File: src/rtl/eth_tx_frame_arbiter.sv
// Purpose: round-robin packet arbiter (ARP vs IP) with zero padding up to MIN_FRAME_BYTES.
// Latency: source valid in IDLE at cycle N -> grant at N+1 -> first output byte at N+2.
// Backpressure: source ready follows the single output register's free slot; stalls hold data/last.
module eth_tx_frame_arbiter #(
    parameter int MIN_FRAME_BYTES = 60,
    parameter int CNT_WIDTH       = 11
) (
    input  logic       logic_clk,
    input  logic       logic_rst,
    input  logic [7:0] arp_tx_data_in,
    input  logic       arp_tx_valid_in,
    output logic       arp_tx_ready_out,
    input  logic       arp_tx_last_in,
    input  logic [7:0] ip_tx_data_in,
    input  logic       ip_tx_valid_in,
    output logic       ip_tx_ready_out,
    input  logic       ip_tx_last_in,
    output logic [7:0] mac_rnet_data_out,
    output logic       mac_rnet_valid_out,
    input  logic       mac_rnet_ready_in,
    output logic       mac_rnet_last_out,
    output logic [1:0] arb_grant_out
);

    typedef enum logic [1:0] {
        ST_IDLE = 2'd0,
        ST_SEND = 2'd1,
        ST_PAD  = 2'd2
    } state_t;

    localparam logic [1:0] GNT_NONE = 2'b00;
    localparam logic [1:0] GNT_ARP  = 2'b01;
    localparam logic [1:0] GNT_IP   = 2'b10;

    localparam logic [CNT_WIDTH:0]   MIN_LEN = MIN_FRAME_BYTES[CNT_WIDTH:0];
    localparam logic [CNT_WIDTH-1:0] CNT_MAX = '1;

    state_t               state_q;
    logic [1:0]           grant_q;
    logic                 rr_ip_last_q;   // 1: IP was served last, so ARP wins the next tie
    logic [CNT_WIDTH-1:0] byte_cnt_q;
    logic [CNT_WIDTH-1:0] byte_cnt_d;
    logic [CNT_WIDTH:0]   cnt_plus1;
    logic [7:0]           out_dat_q;
    logic                 out_vld_q;
    logic                 out_last_q;

    logic       out_free;
    logic       src_vld;
    logic [7:0] src_dat;
    logic       src_last;
    logic       src_acc;
    logic       reached_min;
    logic       pad_done;
    logic       arp_wins;

    assign out_free = !out_vld_q || mac_rnet_ready_in;

    // Mux the granted source and derive counter comparisons for the current byte.
    always_comb begin
        src_vld  = 1'b0;
        src_dat  = 8'h00;
        src_last = 1'b0;
        if (grant_q == GNT_ARP) begin
            src_vld  = arp_tx_valid_in;
            src_dat  = arp_tx_data_in;
            src_last = arp_tx_last_in;
        end else if (grant_q == GNT_IP) begin
            src_vld  = ip_tx_valid_in;
            src_dat  = ip_tx_data_in;
            src_last = ip_tx_last_in;
        end
        cnt_plus1   = {1'b0, byte_cnt_q} + {{CNT_WIDTH{1'b0}}, 1'b1};
        byte_cnt_d  = (byte_cnt_q == CNT_MAX) ? byte_cnt_q : cnt_plus1[CNT_WIDTH-1:0];
        reached_min = (cnt_plus1 >= MIN_LEN);
        pad_done    = (cnt_plus1 == MIN_LEN);
        src_acc     = (state_q == ST_SEND) && src_vld && out_free;
        arp_wins    = arp_tx_valid_in && (!ip_tx_valid_in || rr_ip_last_q);
    end

    // Source readys are the only combinational input-to-output paths.
    assign arp_tx_ready_out   = (state_q == ST_SEND) && (grant_q == GNT_ARP) && out_free;
    assign ip_tx_ready_out    = (state_q == ST_SEND) && (grant_q == GNT_IP)  && out_free;
    assign mac_rnet_data_out  = out_dat_q;
    assign mac_rnet_valid_out = out_vld_q;
    assign mac_rnet_last_out  = out_last_q;
    assign arb_grant_out      = grant_q;

    // Arbitration / send / pad FSM together with the output register.
    always_ff @(posedge logic_clk) begin
        if (logic_rst) begin
            state_q      <= ST_IDLE;
            grant_q      <= GNT_NONE;
            rr_ip_last_q <= 1'b1;
            byte_cnt_q   <= '0;
            out_dat_q    <= 8'h00;
            out_vld_q    <= 1'b0;
            out_last_q   <= 1'b0;
        end else begin
            case (state_q)
                ST_IDLE: begin
                    if (out_free) begin
                        out_vld_q <= 1'b0;
                    end
                    if (arp_tx_valid_in || ip_tx_valid_in) begin
                        grant_q    <= arp_wins ? GNT_ARP : GNT_IP;
                        byte_cnt_q <= '0;
                        state_q    <= ST_SEND;
                    end
                end
                ST_SEND: begin
                    if (src_acc) begin
                        out_dat_q  <= src_dat;
                        out_vld_q  <= 1'b1;
                        byte_cnt_q <= byte_cnt_d;
                        out_last_q <= 1'b0;
                        if (src_last) begin
                            if (reached_min) begin
                                out_last_q   <= 1'b1;
                                rr_ip_last_q <= (grant_q == GNT_IP);
                                grant_q      <= GNT_NONE;
                                state_q      <= ST_IDLE;
                            end else begin
                                state_q <= ST_PAD;
                            end
                        end
                    end else if (out_free) begin
                        out_vld_q <= 1'b0;
                    end
                end
                ST_PAD: begin
                    if (out_free) begin
                        out_dat_q  <= 8'h00;
                        out_vld_q  <= 1'b1;
                        byte_cnt_q <= byte_cnt_d;
                        out_last_q <= pad_done;
                        if (pad_done) begin
                            rr_ip_last_q <= (grant_q == GNT_IP);
                            grant_q      <= GNT_NONE;
                            state_q      <= ST_IDLE;
                        end
                    end
                end
                default: begin
                    state_q <= ST_IDLE;
                    grant_q <= GNT_NONE;
                end
            endcase
        end
    end

endmodule

File: config.mk
export PLATFORM = asap7
export DESIGN_NAME = eth_tx_frame_arbiter
export DESIGN_NICKNAME = d
export VERILOG_FILES = /design/src/rtl/eth_tx_frame_arbiter.sv
export SDC_FILE = /design/constraint.sdc
export NUM_CORES = 1
export LEC_CHECK = 0
export BUFFER_PORTS_ARGS = -buffer_cell BUFx3_ASAP7_75t_R
export CORE_AREA = 1 1 8.5 7.2
export CORNER = WC
export CTS_CLUSTER_DIAMETER = 8
export DETAILED_ROUTE_END_ITERATION = 12
export DIE_AREA = 0 0 9.5 8.2
export MAX_ROUTING_LAYER = M5
export PLACE_DENSITY = 0.78
export SLEW_MARGIN = 25
export SYNTH_ARGS = -nofsm -noshare
export SYNTH_HDL_FRONTEND = slang
export SYNTH_SLANG_ARGS = --single-unit
File: constraint.sdc
# times in ps, capacitances in fF
create_clock -name logic_clk -period 1000 [get_ports logic_clk]
set_input_delay 250 -clock logic_clk [delete_from_list [all_inputs] [get_ports logic_clk]]
set_output_delay 250 -clock logic_clk [all_outputs]
set_load 2 [all_outputs]
# == Word-level counts from Yosys, hierarchy flattened ==
# Index checks and enable logic that the tools add are counted.
# word_totals
ff_bits,26
wordCells,84
out_inout_bits,14
inputBits,23
# op_classes
magnitude_cmp,1
add_sub_neg,1
muxes,42
reduce_logical,21
n_eq_ne,12
# op_table
op,n
2-to-1 mux 11 bit,4
case mux 11 bit (3 select lines),1
2-to-1 mux 8 bit,4
2-to-1 mux 2 bit,11
2-to-1 mux 1 bit,16
case mux 8 bit (2 select lines),1
"adder 11 x 1 -> 12 bit, second input constant",1
"== test 12 x 6 -> 1 bit, second input constant",1
">= comparator 12 x 6 -> 1 bit, second input constant",1
"inequality test 2 bit, second input constant",6
case mux 2 bit (3 select lines),2
AND reduction 6 bit,2
"== test 11 bit, second input constant",1
logical AND 1 bit,7
AND reduction 5 bit,1
"== test 2 x 1 -> 1 bit, second input constant",2
"== test 2 bit, second input constant",2
case mux 1 bit (2 select lines),2
AND reduction 4 bit,1
logical OR 1 bit,3
case mux 1 bit (3 select lines),1
AND reduction 3 bit,1
nonzero test 3 bit,1
logical NOT 1 bit,2
other kinds (3),3

# == Depth between registers and ports, before layout ==
# Gate-level depths: netlist of run 1.
# logic_depth
ltp_word,7
ltp_mapped,9
depth_no_buf,6

# == Least setup slack after synthesis of run 1 ==
# OpenSTA, ideal clock, no wires.
# synth_path
path_type,input -> output
from,input port mac_rnet_ready_in
to,output port ip_tx_ready_out
setup_slack_ps,368.4
t_required_ps,750.0
n_path_buf,1
path_stages,3
arrival_time_ps,381.6
cell_sequence,OR2x2 -> BUFx3 -> AND5x1
# synth_between
elab_chain_len,2
# synth_rtl
element,line,text
from (decl),20,"input logic mac_rnet_ready_in,"
logical OR 1 bit,57,assign out_free = !out_vld_q || mac_rnet_ready_in;
logical AND 1 bit,83,assign ip_tx_ready_out = (state_q == ST_SEND) && (grant_q == GNT_IP) && out_free;
to (decl),16,"output logic ip_tx_ready_out,"
# Every way passes these cells.

# == Worst setup path in the final report of run 1 ==
# Same ends and word-level chain as after synthesis.

==> results of run 1 <==
-- per-layer routing --
metal,GRT usage [%],share of wire (%),vias up
M4,2.548,11,20
M2,17.44,42,911
M3,12.41,43,109
M6,-,0,0
M1,-,-,728
M7,-,0,-
M5,1.876,3.3,0
-- state kept, by name, indices dropped and copies added, names as in the netlist --
register / cells
arb_grant_out: 2
byte_cnt_q: 11
mac_rnet_data_out: 8
mac_rnet_last_out: 1
mac_rnet_valid_out: 1
rr_ip_last_q: 1
state_q: 2
-- power groups by stage --
stage / Sequential, uW / Combinational [uW] / Clock [uW]
2_1_floorplan: 33.0 / 42.6 / 0
3_3_place_gp: 34.4 / 46.2 / 0
3_5_place_dp: 34.4 / 46.3 / 0
4_1_cts: 33.4 / 46.4 / 10.6
5_1_grt: 33.7 / 48.9 / 11.2
6_report: 33.4 / 46.5 / 10.3
-- logic make-up (layout without fill, tap and decap cells) --
logic type	count (synthesis)	in the layout	synth area share, %
DFF	26	26	32.28
and+or+nand+nor	70	70	28.37
buffers and inverters	42	66	10.61
AOI/OAI and AO/OA	53	53	28.74
-- worst min path at each step --
stage                                     start                           to  slack [ps]
floorplan           byte_cnt_q[10]$_SDFFE_PP0P_  byte_cnt_q[10]$_SDFFE_PP0P_          91
global placement    byte_cnt_q[10]$_SDFFE_PP0P_  byte_cnt_q[10]$_SDFFE_PP0P_         101
detailed placement  byte_cnt_q[10]$_SDFFE_PP0P_  byte_cnt_q[10]$_SDFFE_PP0P_         101
CTS                 byte_cnt_q[10]$_SDFFE_PP0P_  byte_cnt_q[10]$_SDFFE_PP0P_         100
global route        byte_cnt_q[10]$_SDFFE_PP0P_  byte_cnt_q[10]$_SDFFE_PP0P_         104
finish              byte_cnt_q[10]$_SDFFE_PP0P_  byte_cnt_q[10]$_SDFFE_PP0P_         100
-- stage by stage --
| stage | hold slack, ps | std cells |
|---|---|---|
| final | 100.5 | 259 |
| after CTS | 99.70 | 259 |
| after floorplan | 90.73 | 191 |
| after global routing | 104.2 | 259 |
| after detailed placement | 101.3 | 255 |
| after global placement | 101.0 | 255 |
-- cells in the final DEF (no fill, tap or decap) --
| master | instances |
|---|---|
| AND2x2 | 14 |
| AO221x1 | 2 |
| OR2x2 | 4 |
| NOR2x1 | 9 |
| AND4x1 | 1 |
| AND3x1 | 11 |
| OR5x1 | 2 |
| OR3x2 | 1 |
| OA211x2 | 3 |
| AOI211x1 | 2 |
| OR2x4 | 2 |
| AOI22x1 | 9 |
| AOI221x1 | 1 |
| OA21x2 | 6 |
| OAI22x1 | 9 |
| OR4x1 | 3 |
| AND5x1 | 4 |
| AO32x1 | 7 |
| INVx3 | 1 |
| OR4x2 | 1 |
| DFFHQNx1 | 26 |
| BUFx2 | 3 |
| NAND2x1 | 5 |
| OAI21x1 | 6 |
| BUFx3 | 36 |
| AO221x2 | 1 |
| OR3x1 | 10 |
| NOR3x1 | 2 |
| AO21x1 | 6 |
| AOI21x1 | 1 |
| NOR2x2 | 1 |
| INVx1 | 26 |
-- layout make-up --
type / instances / area (um2) / share of cell area [%]
Clock buffer: 3 / 0.2187 / 0.8143
Clock inverter: 1 / 0.07290 / 0.2714
Inverter: 26 / 1.137 / 4.235
Multi-Input combinational cell: 123 / 13.41 / 49.95
Sequential cell: 26 / 7.582 / 28.23
Tap cell: 44 / 1.283 / 4.777
Timing Repair Buffer: 36 / 3.149 / 11.73
==> impl_metrics.py, run 1 <==
metrics = {
    "detailed_routing": {
        "drt-initial-drc-count": 46,
        "wire_per_inst_um": 1.625,
        "wl_m4_um": 45,
        "via_per_inst": 6.826,
        "wirelength_m2_um": 178,
        "wirelength_um": 421,
        "dr.pass1.iters": 2,
        "drc": 0,
        "route.m3.wl_um": 183,
        "via_count": 1768,
        "ant_nets": 0,
    },
    "timing": {
        "drv_slew": 0,
        "tns_ps": 0,
        "timing.final.ws_setup_ps": 324.3,
        "grt_setup_unrepaired": "no",
        "skew_ps": 7.893,
        "min_period_ps": 675.7,
        "worstMarginPinSlew_ps": 211.1,
        "relSlewSlack_pct": 34.02,
        "setup-violations-final": 0,
        "fmax_mhz": 1480,
        "min_period_over_period_pct": 67.57,
        "finalHoldViolCount": 0,
    },
    "floorplan": {
        "initial_utilization_pct": 53.06,
        "rows": 22,
        "die_width_um": 9.500,
        "io_pins": 37,
        "core_region_area_um2": 44.26,
        "dieArea_um2": 77.90,
        "die_y_um": 8.200,
    },
    "run_status": {
        "status": "completed",
    },
    "finish": {
        "fin_area_um2": 26.86,
        "finalCoreUtilization_pct": 60.67,
        "final_nets": 239,
        "drive_gt1_share_pct": 33.95,
        "fillCellCount": 249,
        "synthToLayoutAreaGrowth_pct": 14.34,
        "diodes": 0,
    },
    "synthesis": {
        "yosys_warnings": 1,
        "syn_nets": 214,
        "yosysTopAreaCell": "DFFHQNx1",
        "synth-seq-cells": 26,
        "ys.flop_type": "DFFHQNx1",
        "synth_cell_types": 32,
        "synthArstFlopShare_pct": 0,
        "ys_top_cells_by_count": "26 x DFFHQNx1, 26 x INVx1, 14 x AND2x2, 11 x AND3x1, 10 x OR3x1",
        "synth_top_area_share_pct": 32.28,
        "yosys-top-cells-area": "DFFHQNx1 32%, AOI22x1 5.6%, OAI22x1 5.6%, AND2x2 5.2%, INVx1 4.8%",
        "netlist_instances": 191,
        "yosysSeqAreaShare_pct": 32.28,
        "syn_avg_cell_area_um2": 0.1230,
        "netlist_area_um2": 23.49,
    },
    "power": {
        "p_per_area_nw_per_um2": 3360,
        "leakagePower_uw": 0.3436,
        "power.switching_uw": 37.13,
        "finalPower_uw": 90.24,
        "power.internal_uw": 52.77,
        "p_sw_share_pct": 41.15,
        "peakVddDrop_mv": 1.309,
        "p_seq_share_pct": 37.0,
        "clkPwrFrac_pct": 11.5,
        "pwr-share-comb_pct": 51.6,
    },
    "global_route": {
        "grt_pass1_wl_um": 722,
        "grt_start_max_net_pins": 24,
        "track_usage_pct": 9.104,
        "grt_pass1_vias": 1658,
        "grt_overflow_total": 0,
    },
    "placement": {
        "gp_congestion": 0.5415,
        "dpl_cell_area_um2": 26.56,
        "dp_hpwl_um": 323.5,
        "portBuffers": 36,
        "post-place-ws_ps": 322.9,
    },
    "worst_setup_path": {
        "cp_data_required_time_ps": 750,
        "crit_buf_inv": 2,
        "worstSetupEndpointType": "output port",
        "critical_path.cell_chain": "BUFx3, OR2x2, AND5x1, BUFx3",
        "startpoint_type": "primary input",
        "crit_top_cell": "BUFx3",
        "cp-startpoint": "mac_rnet_ready_in",
        "r2r-end": "byte_cnt_q[2]$_SDFFE_PP0P_",
        "critPathTopFamily": "simple AND/OR/NAND/NOR gates",
        "rrSetupSlack_ps": 412,
        "arrival_ps": 426,
        "cp.depth": 4,
        "cpMaxStageDelayCell": "AND5x1",
        "crit_fanout": 7,
        "reg2regPathDepth": 6,
        "cp_slowest_stage_delay_ps": 77,
        "worstSetupPathType": "primary input to output port",
        "r2r_start": "byte_cnt_q[0]$_SDFFE_PP0P_",
        "crit_path_end": "ip_tx_ready_out",
    },
    "cts": {
        "ctsHoldBuffers": 0,
        "path_clk_slew_ps": 70,
        "cts.path.max_buffers": 2,
        "cts_buffers": 3,
        "post-cts-setup-buffers": 0,
        "clk_latency_ps": 77,
        "cts_tree": "done",
        "cts_num_sinks": 26,
        "h-tree-depth": 1,
        "cts-resized-gates": 0,
        "root_buffer": "BUFx2",
    },
    "worst_hold_path": {
        "holdPathStages": 1,
        "min_path_type": "register to register",
    },
    "job": {
        "maxCapViolCount": 0,
    },
}
(Power assumes the default switching activity.)
==> run 2, diff against run 1 <==
==> constraint.sdc (replaced) <==
# times in ps, capacitances in fF
create_clock -name logic_clk -period 655 [get_ports logic_clk]
set_input_delay 163.75 -clock logic_clk [delete_from_list [all_inputs] [get_ports logic_clk]]
set_output_delay 163.75 -clock logic_clk [all_outputs]
set_load 2 [all_outputs]
==> impl_metrics.py, run 2 (synthesized netlist as in run 1, its figures left out) <==
metrics = {
    "worst_setup_path": {
        "cp_slowest_stage_delay_ps": 120,
        "r2r-end": "byte_cnt_q[2]$_SDFFE_PP0P_",
        "rrSetupSlack_ps": 71,
        "worstSetupPathType": "register to register",
        "crit_buf_inv": 0,
        "worstSetupEndpointType": "register",
        "reg2regPathDepth": 6,
        "critical_path.cell_chain": "OR3x2, OR5x1, OA211x2, OAI22x1, OR2x4, AO32x1",
        "arrival_ps": 647,
        "cpMaxStageDelayCell": "DFFHQNx1",
        "r2r_start": "byte_cnt_q[0]$_SDFFE_PP0P_",
        "cp_data_required_time_ps": 718,
        "startpoint_type": "register",
        "critPathTopFamily": "simple AND/OR/NAND/NOR gates",
        "crit_fanout": 15,
    },
    "cts": {
        "cts.path.max_buffers": 2,
        "clk_latency_ps": 77,
        "h-tree-depth": 1,
        "path_clk_slew_ps": 68,
        "cts_num_sinks": 26,
        "root_buffer": "BUFx2",
        "cts_buffers": 3,
        "cts-resized-gates": 0,
        "cts_tree": "done",
        "ctsHoldBuffers": 0,
        "post-cts-setup-buffers": 0,
    },
    "detailed_routing": {
        "dr.pass1.iters": 2,
        "via_count": 1800,
        "drt-initial-drc-count": 33,
        "via_per_inst": 6.897,
        "wire_per_inst_um": 1.663,
        "ant_nets": 0,
        "wirelength_um": 434,
        "drc": 0,
    },
    "floorplan": {
        "dieArea_um2": 77.90,
        "io_pins": 37,
        "initial_utilization_pct": 53.06,
        "die_y_um": 8.200,
        "die_width_um": 9.500,
        "rows": 22,
        "core_region_area_um2": 44.26,
    },
    "timing": {
        "skew_ps": 7.414,
        "finalHoldViolCount": 0,
        "min_period_ps": 584.0,
        "setup-violations-final": 0,
        "drv_slew": 0,
        "min_period_over_period_pct": 89.16,
        "relSlewSlack_pct": 36.04,
        "tns_ps": 0,
        "grt_setup_unrepaired": "no",
        "fmax_mhz": 1712,
        "worstMarginPinSlew_ps": 204.7,
    },
    "power": {
        "peakVddDrop_mv": 1.622,
        "leakagePower_uw": 0.3462,
        "p_per_area_nw_per_um2": 5122,
        "finalPower_uw": 138.3,
    },
    "run_status": {
        "status": "completed",
    },
    "job": {
        "maxCapViolCount": 0,
    },
    "global_route": {
        "grt_busiest_layer": "M2",
        "use_m3_pct": 13.27,
        "grt_overflow_total": 0,
        "grt_start_max_net_pins": 17,
        "grt_pass1_wl_um": 742,
        "grt_pass1_vias": 1643,
        "track_usage_pct": 9.440,
        "grt_use_m2_pct": 17.35,
        "grt_util_m4_pct": 2.760,
    },
    "placement": {
        "gp_congestion": 0.5452,
        "portBuffers": 36,
        "dp_hpwl_um": 330.8,
    },
    "finish": {
        "synthToLayoutAreaGrowth_pct": 14.96,
        "multi_input_area_um2": 13.41,
        "layout_common_cells": "36 x BUFx3, 26 x INVx1, 26 x DFFHQNx1",
        "layout_commonest_cell": "BUFx3",
        "regMostFlops": "byte_cnt_q",
        "drive_gt1_share_pct": 34.56,
        "fillCellCount": 234,
        "diodes": 0,
        "final_nets": 241,
        "largest_reg_flops": 11,
        "final-seq-area_um2": 7.582,
    },
    "worst_hold_path": {
        "holdPathStages": 2,
        "hp-start": "mac_rnet_ready_in",
        "min_to": "mac_rnet_valid_out$_SDFFE_PP0P_",
        "min_path_type": "primary input to register",
    },
}
[run 2: cell types whose count changed in the layout (fill, tap and decap cells not counted)]
cell and delta:
BUFx2 +2
[run 2: layout make-up]
class	instances	area share (%)
inverter	26	4.212
clock buffer	3	0.8099
clock inverter	1	0.2700
multi-input combinational	123	49.68
sequential	26	28.08
tap	44	4.752
timing repair buffer	38	12.20
[run 2: worst max path at each step]
stage,slack [ps],depth (start not counted),start,to
2_1_floorplan,121,8,mac_rnet_ready_in,rr_ip_last_q$_SDFFE_PP1P_
3_3_place_gp,88,6,byte_cnt_q[0]$_SDFFE_PP0P_,byte_cnt_q[2]$_SDFFE_PP0P_
3_5_place_dp,80,6,byte_cnt_q[0]$_SDFFE_PP0P_,byte_cnt_q[2]$_SDFFE_PP0P_
4_1_cts,75,6,byte_cnt_q[0]$_SDFFE_PP0P_,byte_cnt_q[2]$_SDFFE_PP0P_
5_1_grt,55,6,byte_cnt_q[0]$_SDFFE_PP0P_,byte_cnt_q[2]$_SDFFE_PP0P_
6_report,71,6,byte_cnt_q[0]$_SDFFE_PP0P_,byte_cnt_q[2]$_SDFFE_PP0P_
[run 2: report_power, final]
part           switching (uW)  internal [uW]  leakage (uW)
registers                6.06           44.8        0.0674
logic                    39.6           32.0         0.275
clock network            11.2           4.29       0.00389
[run 2: worst register-to-register path, stage delays in order, from the launching register on]
cell and delay (ps):
DFFHQNx1 120, OR3x2 81, OR5x1 91, OA211x2 59, OAI22x1 97, OR2x4 87, AO32x1 36
[run 2: routing by layer]
layer	vias up	wire length [um]
M7	-	0
M6	0	0
M5	0	15
M4	25	47
M3	118	189
M2	925	183
M1	732	-
[run 2: stage by stage]
step | std cells | hold WS (ps) | instance area (um2) | util [%] | worst slack, ps
after CTS | 261 | 93.69 | 27.00 | 61.00 | 75.00
after global placement | 257 | 98.89 | 26.71 | 60.34 | 87.54
after detailed placement | 257 | 98.31 | 26.71 | 60.34 | 79.89
after floorplan | 191 | 90.73 | 23.49 | - | 120.8
final | 261 | 94.19 | 27.00 | 61.00 | 71.02
after global routing | 261 | 91.98 | 27.00 | 61.00 | 55.47
==> run 3, diff against run 2 <==
--- a/config.mk
+++ b/config.mk
@@ -13,6 +13,7 @@
 export DIE_AREA = 0 0 9.5 8.2
 export MAX_ROUTING_LAYER = M5
 export PLACE_DENSITY = 0.78
+export REMOVE_ABC_BUFFERS = 1
 export SLEW_MARGIN = 25
 export SYNTH_ARGS = -nofsm -noshare
 export SYNTH_HDL_FRONTEND = slang
==> impl_metrics.py, run 3 (synthesized netlist as in run 1, its figures left out) <==
metrics = {
    "run_status": {
        "status": "completed",
    },
    "finish": {
        "largest_reg_flops": 11,
        "regMostFlops": "byte_cnt_q",
        "finalCoreUtilization_pct": 61.43,
        "finalNonFillerCells": 263,
        "drive_gt1_share_pct": 35.16,
        "final_nets": 243,
        "layout_common_cells": "36 x BUFx3, 26 x INVx1, 26 x DFFHQNx1",
        "layout_commonest_cell": "BUFx3",
        "diodes": 0,
        "fillCellCount": 236,
        "synthToLayoutAreaGrowth_pct": 15.77,
    },
    "timing": {
        "grt_setup_unrepaired": "no",
        "min_period_ps": 565.8,
        "tns_ps": 0,
        "setup-violations-final": 0,
        "holdWs_ps": 96.60,
        "worstMarginPinSlew_ps": 184.2,
        "relSlewSlack_pct": 42.44,
        "skew_ps": 9.010,
        "finalHoldViolCount": 0,
        "timing.final.ws_setup_ps": 89.23,
        "min_period_over_period_pct": 86.38,
        "fmax_mhz": 1768,
        "drv_slew": 0,
    },
    "detailed_routing": {
        "wirelength_um": 446,
        "wire_per_inst_um": 1.696,
        "via_count": 1822,
        "drc": 0,
        "wl_m4_um": 41,
        "route.m3.wl_um": 190,
        "ant_nets": 0,
        "drt-initial-drc-count": 80,
        "dr.pass1.iters": 4,
        "via_per_inst": 6.928,
        "wirelength_m2_um": 192,
    },
    "worst_setup_path": {
        "worstSetupPathType": "register to register",
        "arrival_ps": 622,
        "r2r_start": "byte_cnt_q[5]$_SDFFE_PP0P_",
        "worstSetupEndpointType": "register",
        "startpoint_type": "register",
        "cp-startpoint": "byte_cnt_q[5]$_SDFFE_PP0P_",
        "crit_fanout": 11,
        "cp_data_required_time_ps": 711,
    },
    "cts": {
        "cts.path.max_buffers": 2,
        "cts_tree": "done",
        "cts_buffers": 3,
        "clk_latency_ps": 78,
        "cts-resized-gates": 0,
        "h-tree-depth": 1,
        "ctsHoldBuffers": 0,
        "post-cts-setup-buffers": 0,
        "path_clk_slew_ps": 72,
        "root_buffer": "BUFx2",
        "cts_num_sinks": 26,
    },
    "placement": {
        "dp_hpwl_um": 338.3,
        "placed_cells": 259,
        "gp_congestion": 0.5923,
        "post-place-ws_ps": 99.38,
        "portBuffers": 36,
    },
    "power": {
        "leakagePower_uw": 0.3494,
        "peakVddDrop_mv": 1.923,
        "p_seq_share_pct": 35.6,
        "p_per_area_nw_per_um2": 5175,
        "pwr-share-comb_pct": 52.2,
        "clkPwrFrac_pct": 12.2,
        "p_sw_share_pct": 40.43,
        "power.switching_uw": 56.89,
        "power.internal_uw": 83.48,
    },
    "floorplan": {
        "rows": 22,
        "dieArea_um2": 77.90,
        "die_y_um": 8.200,
        "die_width_um": 9.500,
        "io_pins": 37,
        "initial_utilization_pct": 53.06,
        "core_region_area_um2": 44.26,
    },
    "global_route": {
        "grt_start_max_net_pins": 19,
        "grt_overflow_total": 0,
        "grt_pass1_wl_um": 759,
        "track_usage_pct": 9.772,
        "grt_pass1_vias": 1713,
    },
    "worst_hold_path": {
        "min_path_type": "primary input to register",
        "hp-start": "mac_rnet_ready_in",
    },
    "job": {
        "maxCapViolCount": 0,
    },
}
-- run 3: final timing paths --
path / cells past startpoint / end / slack, ps
max: 7 / byte_cnt_q[7]$_SDFFE_PP0P_ / 89
min: 2 / mac_rnet_valid_out$_SDFFE_PP0P_ / 97
max reg2reg: 7 / byte_cnt_q[7]$_SDFFE_PP0P_ / 89
min reg2reg: 1 / byte_cnt_q[10]$_SDFFE_PP0P_ / 98
-- run 3: stage by stage --
stage / power (uW) / cell area (um2)
floorplan: 109.8 / 22.13
global placement: 124.9 / 26.86
detailed placement: 124.7 / 26.86
CTS: 140.9 / 27.19
global route: 146.2 / 27.19
finish: 140.7 / 27.19
-- run 3: per-layer routing --
metal	up-vias	global-route usage [%]	share of wire (%)
M1	736	-	-
M2	956	18.34	43
M3	104	13.15	43
M4	26	2.335	9.2
M5	0	3.091	4.9
M6	0	-	0
M7	-	-	0
-- run 3: final cells by class --
cell class                      instances  area [um2]  area share [%]
Sequential cell                        26       7.582           27.88
Tap cell                               44       1.283           4.718
Inverter                               26       1.137           4.182
Clock buffer                            4      0.3353           1.233
Timing Repair Buffer                   40       3.441           12.65
Multi-Input combinational cell        123       13.41           49.33
-- run 3: critical path, cell delays in order (launching register included) --
cell      delay (ps)
DFFHQNx1         118
OR3x1             66
OR5x1             91
OA211x2           59
OAI22x1           76
BUFx2             67
AO21x1            28
AO32x1            36
-- run 3: power groups by stage --
stage | combinational [uW] | clock, uW | sequential, uW
floorplan | 58.2 | 0 | 51.5
global placement | 73.2 | 0 | 51.7
detailed placement | 73.2 | 0 | 51.6
CTS | 73.4 | 17.5 | 50.0
global route | 77.2 | 18.5 | 50.5
finish | 73.5 | 17.2 | 50.1
